$ cat config.mk
export PLATFORM = ihp-sg13g2
export DESIGN_NAME = problem_reducer_flat
export DESIGN_NICKNAME = d
export VERILOG_FILES = /design/src/rtl/aoc_arith_pkg.sv /design/src/rtl/problem_reducer_if.sv /design/src/rtl/problem_reducer_rank_alu.sv /design/src/rtl/problem_reducer.sv /design/src/flat_wrapper.sv
export SDC_FILE = /design/constraint.sdc
export NUM_CORES = 2
export LEC_CHECK = 0
export CORE_MARGIN = 18
export CORE_UTILIZATION = 40
export CTS_CLUSTER_SIZE = 5
export DETAILED_ROUTE_END_ITERATION = 8
export DONT_BUFFER_PORTS = 1
export HOLD_SLACK_MARGIN = 0.15
export PLACE_DENSITY = 0.51
export SYNTH_ARGS = -nofsm -noshare
export SYNTH_HDL_FRONTEND = slang
export SYNTH_SLANG_ARGS = --single-unit
$ cat constraint.sdc
create_clock -name clk -period 7.8 [get_ports clk]
set_input_delay 1.56 -clock clk [delete_from_list [all_inputs] [get_ports clk]]
set_output_delay 1.56 -clock clk [all_outputs]
set_load 0.02 [all_outputs]
$ cat src/rtl/aoc_arith_pkg.sv
// Shared types and default widths for the worksheet-column reducer.
// Latency: n/a (declarations only).
// Backpressure: n/a (declarations only).
package aoc_arith_pkg;

   localparam int DEF_ARG_RANKS          = 4;
   localparam int DEF_ARG_DATA_WIDTH     = 14;
   localparam int DEF_PROBLEM_DATA_WIDTH = DEF_ARG_RANKS * DEF_ARG_DATA_WIDTH;
   localparam int DEF_TOTAL_WIDTH        = 64;
   localparam int COUNT_WIDTH            = 16;

   typedef logic [DEF_ARG_DATA_WIDTH-1:0]     arg_data_t;
   typedef logic [DEF_PROBLEM_DATA_WIDTH-1:0] problem_t;
   typedef logic [DEF_TOTAL_WIDTH-1:0]        total_t;

   typedef enum logic [1:0] {
      IDLE   = 2'd0,
      REDUCE = 2'd1,
      COMMIT = 2'd2
   } state_t;

endpackage

$ cat src/rtl/problem_reducer_if.sv
// Column request / result bundle between arg_stores readback, the reducer and tap_encoder.
// Latency: n/a (wiring only).
// Backpressure: operand_valid/operand_ready handshake; results are a one-cycle pulse, no ready.
// Ports: master drives the column request and clear_total; slave (the reducer) drives the
// ready, the result pulse, the running total, problem count and overflow.
interface problem_reducer_if
   import aoc_arith_pkg::*;
#(
   parameter int ARG_RANKS      = DEF_ARG_RANKS,
   parameter int ARG_DATA_WIDTH = DEF_ARG_DATA_WIDTH,
   parameter int TOTAL_WIDTH    = DEF_TOTAL_WIDTH
);
   localparam int PROBLEM_DATA_WIDTH = ARG_RANKS * ARG_DATA_WIDTH;
   localparam int ARG_COUNT_WIDTH    = $clog2(ARG_RANKS + 1);

   logic                                operand_valid;
   logic                                operand_ready;
   logic                                operand_mult_add;
   logic [ARG_COUNT_WIDTH-1:0]          arg_count;
   logic [ARG_RANKS*ARG_DATA_WIDTH-1:0] rd_arg_data;
   logic                                clear_total;
   logic                                problem_valid;
   logic [PROBLEM_DATA_WIDTH-1:0]       problem_data;
   logic [TOTAL_WIDTH-1:0]              grand_total;
   logic                                grand_total_valid;
   logic [COUNT_WIDTH-1:0]              problem_count;
   logic                                overflow;

   modport master (
      output operand_valid, operand_mult_add, arg_count, rd_arg_data, clear_total,
      input  operand_ready, problem_valid, problem_data, grand_total,
             grand_total_valid, problem_count, overflow
   );

   modport slave (
      input  operand_valid, operand_mult_add, arg_count, rd_arg_data, clear_total,
      output operand_ready, problem_valid, problem_data, grand_total,
             grand_total_valid, problem_count, overflow
   );

endinterface

$ cat src/rtl/problem_reducer_rank_alu.sv
// Single reduction step: partial (+ or *) one argument, truncated to the partial width.
// Latency: combinational.
// Backpressure: none; evaluated every cycle, used only while reducing.
// Ports: partial/arg/mult_add in; result (truncated) and ovf (nonzero bits dropped) out.
module rank_alu
   import aoc_arith_pkg::*;
#(
   parameter int ARG_DATA_WIDTH     = DEF_ARG_DATA_WIDTH,
   parameter int PROBLEM_DATA_WIDTH = DEF_PROBLEM_DATA_WIDTH
) (
   input  logic [PROBLEM_DATA_WIDTH-1:0] partial,
   input  logic [ARG_DATA_WIDTH-1:0]     arg,
   input  logic                          mult_add,
   output logic [PROBLEM_DATA_WIDTH-1:0] result,
   output logic                          ovf
);
   localparam int PW     = PROBLEM_DATA_WIDTH;
   localparam int PROD_W = PROBLEM_DATA_WIDTH + ARG_DATA_WIDTH;
   localparam int SUM_W  = PROBLEM_DATA_WIDTH + 1;

   logic [PROD_W-1:0] prod_full;
   logic [SUM_W-1:0]  sum_full;

   // Widen both operands first so no product or carry bit is lost before the check.
   assign prod_full = PROD_W'(partial) * PROD_W'(arg);
   assign sum_full  = SUM_W'(partial) + SUM_W'(arg);

   always_comb begin
      result = '0;
      ovf    = 1'b0;
      if (mult_add) begin
         result = prod_full[PW-1:0];
         ovf    = |prod_full[PROD_W-1:PW];
      end else begin
         result = sum_full[PW-1:0];
         ovf    = sum_full[PW];
      end
   end

endmodule

$ cat src/rtl/problem_reducer.sv
// Reduces one column of up to ARG_RANKS args by sum/product and accumulates into a grand total.
// Latency: accept to problem_valid = max(n,1)+1 cycles, n = min(arg_count, ARG_RANKS).
// Backpressure: operand_ready is high only in IDLE (pure state decode, no valid->ready path).
// Ports: clk, test_logic_reset (sync, active-high), bus (slave side of problem_reducer_if).
module problem_reducer
   import aoc_arith_pkg::*;
#(
   parameter int ARG_RANKS          = DEF_ARG_RANKS,
   parameter int ARG_DATA_WIDTH     = DEF_ARG_DATA_WIDTH,
   parameter int PROBLEM_DATA_WIDTH = ARG_RANKS * ARG_DATA_WIDTH,
   parameter int TOTAL_WIDTH        = DEF_TOTAL_WIDTH
) (
   input  logic             clk,
   input  logic             test_logic_reset,
   problem_reducer_if.slave bus
);
   localparam int AW = ARG_DATA_WIDTH;
   localparam int PW = PROBLEM_DATA_WIDTH;
   localparam int CW = $clog2(ARG_RANKS + 1);
   // Accumulator width covers the wider of partial and total plus one carry bit.
   localparam int SW = ((PW > TOTAL_WIDTH) ? PW : TOTAL_WIDTH) + 1;

   state_t                         state;
   logic [PW-1:0]                  partial;
   logic [CW-1:0]                  idx;
   logic [CW-1:0]                  n_q;
   logic [CW-1:0]                  n_in;
   logic                           op_q;
   logic [ARG_RANKS*AW-1:0]        args_q;
   logic [AW-1:0]                  sel_arg;
   logic [PW-1:0]                  alu_res;
   logic                           alu_ovf;

   logic                           problem_valid_q;
   logic [PW-1:0]                  problem_data_q;
   logic [TOTAL_WIDTH-1:0]         grand_total_q;
   logic [COUNT_WIDTH-1:0]         problem_count_q;
   logic                           overflow_q;

   logic [TOTAL_WIDTH-1:0]         total_base;
   logic [COUNT_WIDTH-1:0]         count_base;
   logic [SW-1:0]                  acc;
   logic                           total_carry;

   // Oversized rank counts are clamped, not rejected.
   assign n_in = (bus.arg_count > CW'(ARG_RANKS)) ? CW'(ARG_RANKS) : bus.arg_count;

   // Rank select as a compare mux so idx may be wider than the rank address.
   always_comb begin
      sel_arg = '0;
      for (int i = 0; i < ARG_RANKS; i++) begin
         if (idx == CW'(i)) begin
            sel_arg = args_q[i*AW +: AW];
         end
      end
   end

   rank_alu #(
      .ARG_DATA_WIDTH     (AW),
      .PROBLEM_DATA_WIDTH (PW)
   ) u_rank_alu (
      .partial  (partial),
      .arg      (sel_arg),
      .mult_add (op_q),
      .result   (alu_res),
      .ovf      (alu_ovf)
   );

   // A clear coinciding with COMMIT is applied before the add, so the commit lands on zero.
   assign total_base  = bus.clear_total ? '0 : grand_total_q;
   assign count_base  = bus.clear_total ? '0 : problem_count_q;
   assign acc         = SW'(total_base) + SW'(partial);
   assign total_carry = |acc[SW-1:TOTAL_WIDTH];

   always_ff @(posedge clk) begin
      if (test_logic_reset) begin
         state           <= IDLE;
         partial         <= '0;
         idx             <= '0;
         n_q             <= '0;
         op_q            <= 1'b0;
         args_q          <= '0;
         problem_valid_q <= 1'b0;
         problem_data_q  <= '0;
         grand_total_q   <= '0;
         problem_count_q <= '0;
         overflow_q      <= 1'b0;
      end else begin
         problem_valid_q <= 1'b0;

         // Later assignments in the state case take precedence over this clear.
         if (bus.clear_total) begin
            grand_total_q   <= '0;
            problem_count_q <= '0;
            overflow_q      <= 1'b0;
         end

         case (state)
            IDLE: begin
               if (bus.operand_valid) begin
                  args_q  <= bus.rd_arg_data;
                  op_q    <= bus.operand_mult_add;
                  n_q     <= n_in;
                  idx     <= CW'(1);
                  partial <= (n_in == '0) ? '0 : PW'(bus.rd_arg_data[AW-1:0]);
                  state   <= (n_in <= CW'(1)) ? COMMIT : REDUCE;
               end
            end
            REDUCE: begin
               partial <= alu_res;
               if (alu_ovf) begin
                  overflow_q <= 1'b1;
               end
               idx <= idx + CW'(1);
               if (idx == n_q - CW'(1)) begin
                  state <= COMMIT;
               end
            end
            COMMIT: begin
               problem_valid_q <= 1'b1;
               problem_data_q  <= partial;
               grand_total_q   <= acc[TOTAL_WIDTH-1:0];
               problem_count_q <= count_base + COUNT_WIDTH'(1);
               if (total_carry) begin
                  overflow_q <= 1'b1;
               end
               state <= IDLE;
            end
            default: state <= IDLE;
         endcase
      end
   end

   assign bus.operand_ready     = (state == IDLE);
   assign bus.grand_total_valid = (state == IDLE);
   assign bus.problem_valid     = problem_valid_q;
   assign bus.problem_data      = problem_data_q;
   assign bus.grand_total       = grand_total_q;
   assign bus.problem_count     = problem_count_q;
   assign bus.overflow          = overflow_q;

endmodule

$ cat src/flat_wrapper.sv
// flat-port wrapper written by rule: the top's interface ports become plain ports
module problem_reducer_flat import aoc_arith_pkg::*;
#(
   parameter int ARG_RANKS          = DEF_ARG_RANKS,
   parameter int ARG_DATA_WIDTH     = DEF_ARG_DATA_WIDTH,
   parameter int PROBLEM_DATA_WIDTH = ARG_RANKS * ARG_DATA_WIDTH,
   parameter int TOTAL_WIDTH        = DEF_TOTAL_WIDTH
)
  (clk, test_logic_reset, bus_operand_valid, bus_operand_mult_add, bus_arg_count, bus_rd_arg_data, bus_clear_total, bus_operand_ready, bus_problem_valid, bus_problem_data, bus_grand_total, bus_grand_total_valid, bus_problem_count, bus_overflow);
  problem_reducer_if #(.ARG_RANKS(ARG_RANKS), .ARG_DATA_WIDTH(ARG_DATA_WIDTH), .TOTAL_WIDTH(TOTAL_WIDTH)) bus_i ();
  input  logic clk;
  input  logic test_logic_reset;
  input wire logic [$bits(bus_i.operand_valid)-1:0] bus_operand_valid;
  input wire logic [$bits(bus_i.operand_mult_add)-1:0] bus_operand_mult_add;
  input wire logic [$bits(bus_i.arg_count)-1:0] bus_arg_count;
  input wire logic [$bits(bus_i.rd_arg_data)-1:0] bus_rd_arg_data;
  input wire logic [$bits(bus_i.clear_total)-1:0] bus_clear_total;
  output wire logic [$bits(bus_i.operand_ready)-1:0] bus_operand_ready;
  output wire logic [$bits(bus_i.problem_valid)-1:0] bus_problem_valid;
  output wire logic [$bits(bus_i.problem_data)-1:0] bus_problem_data;
  output wire logic [$bits(bus_i.grand_total)-1:0] bus_grand_total;
  output wire logic [$bits(bus_i.grand_total_valid)-1:0] bus_grand_total_valid;
  output wire logic [$bits(bus_i.problem_count)-1:0] bus_problem_count;
  output wire logic [$bits(bus_i.overflow)-1:0] bus_overflow;
  assign bus_i.operand_valid = bus_operand_valid;
  assign bus_i.operand_mult_add = bus_operand_mult_add;
  assign bus_i.arg_count = bus_arg_count;
  assign bus_i.rd_arg_data = bus_rd_arg_data;
  assign bus_i.clear_total = bus_clear_total;
  assign bus_operand_ready = bus_i.operand_ready;
  assign bus_problem_valid = bus_i.problem_valid;
  assign bus_problem_data = bus_i.problem_data;
  assign bus_grand_total = bus_i.grand_total;
  assign bus_grand_total_valid = bus_i.grand_total_valid;
  assign bus_problem_count = bus_i.problem_count;
  assign bus_overflow = bus_i.overflow;
  problem_reducer #(.ARG_RANKS(ARG_RANKS), .ARG_DATA_WIDTH(ARG_DATA_WIDTH), .PROBLEM_DATA_WIDTH(PROBLEM_DATA_WIDTH), .TOTAL_WIDTH(TOTAL_WIDTH)) u_core (.clk(clk), .test_logic_reset(test_logic_reset), .bus(bus_i));
endmodule
==> flow_summary.json <==
{
  "cts_buffers": 61,
  "critPathLaunchType": "flop",
  "r2r_start": "u_core.idx[2]",
  "synthToLayoutAreaGrowth_pct": -3.62,
  "synth_area_mm2": 0.107,
  "h-tree-depth": 3,
  "synth_ff_type": "dfrbpq_1",
  "n_antenna_cell": 0,
  "clk_latency_ns": 0.32,
  "min_path_cells": 2,
  "path_class": "reg -> reg",
  "cp_top_family": "simple AND/OR/NAND/NOR gates",
  "fmax_mhz": 138,
  "hp-class": "reg -> reg",
  "synth.top_cells.by_count": "1345 x nand2_1, 1033 x xnor2_1, 951 x buf_1, 918 x nor2_1, 831 x o21ai_1",
  "max_cap_violations": 0,
  "p_sw_frac": 0.298,
  "postCtsSetupBuffers": 0,
  "crit_top_cell": "buf_1",
  "ys_top_cells_by_area": "xnor2_1 14%, dfrbpq_1 12%, nand2_1 9.1%",
  "grt_remaining_overflow": 0,
  "timing.setup.tns_ns": 0,
  "dp_hpwl_um": 275000,
  "cp.required_ns": 8.00,
  "ys_seq_area_frac": 0.119,
  "final-setup-viol-count": 0,
  "ys_seq_elements": 259,
  "dr_total_vias": 64600,
  "antenna_left": 0,
  "syn-mean-instance-area_um2": 10.9,
  "finalPower_w": 0.00490,
  "start_util": 0.403,
  "pwr-share-comb": 0.250,
  "boundaryPins": 204,
  "final_cells": 9330,
  "drt_iter0_drc": 4955,
  "dieArea_mm2": 0.306,
  "max_slew.worst_pin.slew_ns": 0.676,
  "p_seq_frac": 0.385,
  "final.min_clock_period_ns": 7.22,
  "taps": 0,
  "routed_wirelength_um": 329000,
  "track_usage": 0.134,
  "nets": 9391,
  "dieWidth_um": 553,
  "arrival_ns": 7.42,
  "grt_max_degree": 227,
  "postCtsHoldBufs": 0,
  "yosysUniqueCellTypes": 42,
  "portBuffers": 0,
  "slew_violations": 0,
  "power.switching_w": 0.00146,
  "p_per_area_mw_per_mm2": 47.6,
  "routabilityCongestion": 0.571,
  "pre_cts_slack_ns": 0.600,
  "clkTransAtPathRegs_ns": 0.02,
  "path_buf_inv": 9,
  "period_share": 0.926,
  "yosys_warnings": 1,
  "antenna_found_initial": 1,
  "power_leakage_nw": 10400,
  "cp_slowest_cell": "nor3_1",
  "drv_fanout": 0,
  "hold_viol": 0,
  "fp-row-count": 136,
  "status": "finished, final reports clean",
  "r2r_cells": 37,
  "yosysTopAreaCellShare": 0.140,
  "p_int_w": 0.00343,
  "cts_tree": "built",
  "cts_buffer_depth": 3,
  "min_to": "u_core.args_q[28]",
  "grt_pass1_wl_um": 469000,
  "num-fill-cells": 17800,
  "placed_cells": 9264,
  "grt_pass1_vias": 59900,
  "vdd_ir_drop_max_mv": 1.82,
  "cts-resized-gates": 0,
  "remaining_drc_errors": 0,
  "wl_per_cell_um": 35.3,
  "reg2reg_to": "u_core.bus.overflow",
  "yosysMostFrequentCell": "nand2_1",
  "drive_gt1_frac": 0.0113,
  "finalClockSkew_ns": 0.0193,
  "worstHoldStart": "u_core.args_q[28]",
  "yosys.area.top_type": "xnor2_1",
  "clkPwrFrac": 0.365,
  "synthCells": 9784,
  "reg2reg_slack_ns": 0.58,
  "coreArea_mm2": 0.266,
  "cts_root_buffer": "buf_16",
  "firstDrtPassIters": 5,
  "rsz0062_at_grt": "false",
  "fin_ws_ns": 0.578,
  "viasPerCell": 6.93,
  "slowest_delay_ns": 0.43,
  "worstSetupEndpointType": "flop",
  "path_max_fanout": 8,
  "cts.sinks": 259,
  "dieHeight_um": 553,
  "relSlewSlack": 0.730
}
==> power groups by stage <==
| stage | logic, W | clock network [W] | registers, W |
|---|---|---|---|
| floorplan | 0.000984 | 0 | 0.00187 |
| global placement | 0.00119 | 0 | 0.00190 |
| detailed placement | 0.00120 | 0 | 0.00190 |
| CTS | 0.00120 | 0.00179 | 0.00189 |
| global route | 0.00132 | 0.00186 | 0.00189 |
| finish | 0.00122 | 0.00179 | 0.00189 |
==> final cells by class <==
class | count | area (um^2) | area share
Sequential cell | 259 | 12700 | 0.123
Clock buffer | 65 | 2950 | 0.0286
Clock inverter | 1 | 5.44 | 0.0000528
Multi-Input combinational cell | 7873 | 79600 | 0.772
Tie cell | 259 | 1880 | 0.0182
Timing Repair Buffer | 655 | 4770 | 0.0462
Inverter | 218 | 1190 | 0.0116
==> worst max-delay path by stage <==
| stage | slack, ns | endpoint | start | depth (start not counted) |
|---|---|---|---|---|
| after floorplan | 2.46 | u_core.bus.overflow | bus_clear_total | 39 |
| after global routing | 0.09 | u_core.partial[53] | u_core.idx[0] | 33 |
| after global placement | 0.62 | u_core.bus.overflow | u_core.idx[0] | 33 |
| final | 0.58 | u_core.bus.overflow | u_core.idx[2] | 37 |
| after CTS | 0.50 | u_core.partial[53] | u_core.idx[0] | 33 |
| after detailed placement | 0.60 | u_core.bus.overflow | u_core.idx[0] | 33 |
==> per-stage QoR <==
stage / utilization / hold WS, ns / cell area, um^2
floorplan: - / 0.277 / 109000
global route: 0.388 / 0.322 / 103000
detailed placement: 0.377 / 0.297 / 100000
CTS: 0.388 / 0.304 / 103000
finish: 0.388 / 0.301 / 103000
global placement: 0.377 / 0.291 / 100000
==> cell usage in the layout, fill, tap and decap left out, drive strengths merged <==
cell and count:
a22oi 263, or4 17, nand3b 40, nor2 926, xnor2 1033, inv 219, nor2b 226, a21oi 689
or3 99, xor2 326, nand2b 264, nor3 150, or2 119, and3 125, mux2 66, tiehi 259
a21o 224, nor4 37, a221oi 179, and4 25, dfrbpq 259, o21ai 831, mux4 13, nand3 502
buf 720, and2 251, nand2 1345, nand4 123
==> kinds of logic (layout without fill, tap and decap cells) <==
logic type,count (synthesis),in the layout,synth area share
compound gates,2186,2186,0.207
xor+xnor,1359,1359,0.184
buf+inv,1651,939,0.137
flops,259,259,0.119
mux,79,79,0.0158
other cells,1,259,0.0000679
simple gates,4249,4249,0.337
==> registers in the layout, indices dropped and copies added, names as in the netlist <==
signal	cells
u_core.op_q	1
u_core.bus.problem_valid	1
u_core.bus.grand_total	64
u_core.idx	3
u_core.bus.problem_data	56
u_core.args_q	56
u_core.state	2
u_core.bus.overflow	1
u_core.bus.problem_count	16
u_core.partial	56
u_core.n_q	3
==> worst reg2reg max path, delay by kind of cell, from the launching register on <==
kind                   cells  stage delay (ns)
AND/OR/NAND/NOR           12             2.14
buffers and inverters      9             1.79
AO/OA/AOI/OAI              9             1.76
XOR/XNOR                   6             1.01
flip-flops                 1             0.21
multiplexers               1             0.18
==> layer usage <==
| layer | up-vias | track usage | wire, um |
|---|---|---|---|
| Metal1 | 31300 | - | - |
| Metal2 | 30300 | 0.300 | 148000 |
| Metal3 | 2978 | 0.227 | 152000 |
| Metal4 | 137 | 0.0138 | 26500 |
| Metal5 | - | 0.00239 | 2430 |
No activity file was read; power rests on OpenSTA's default activity.
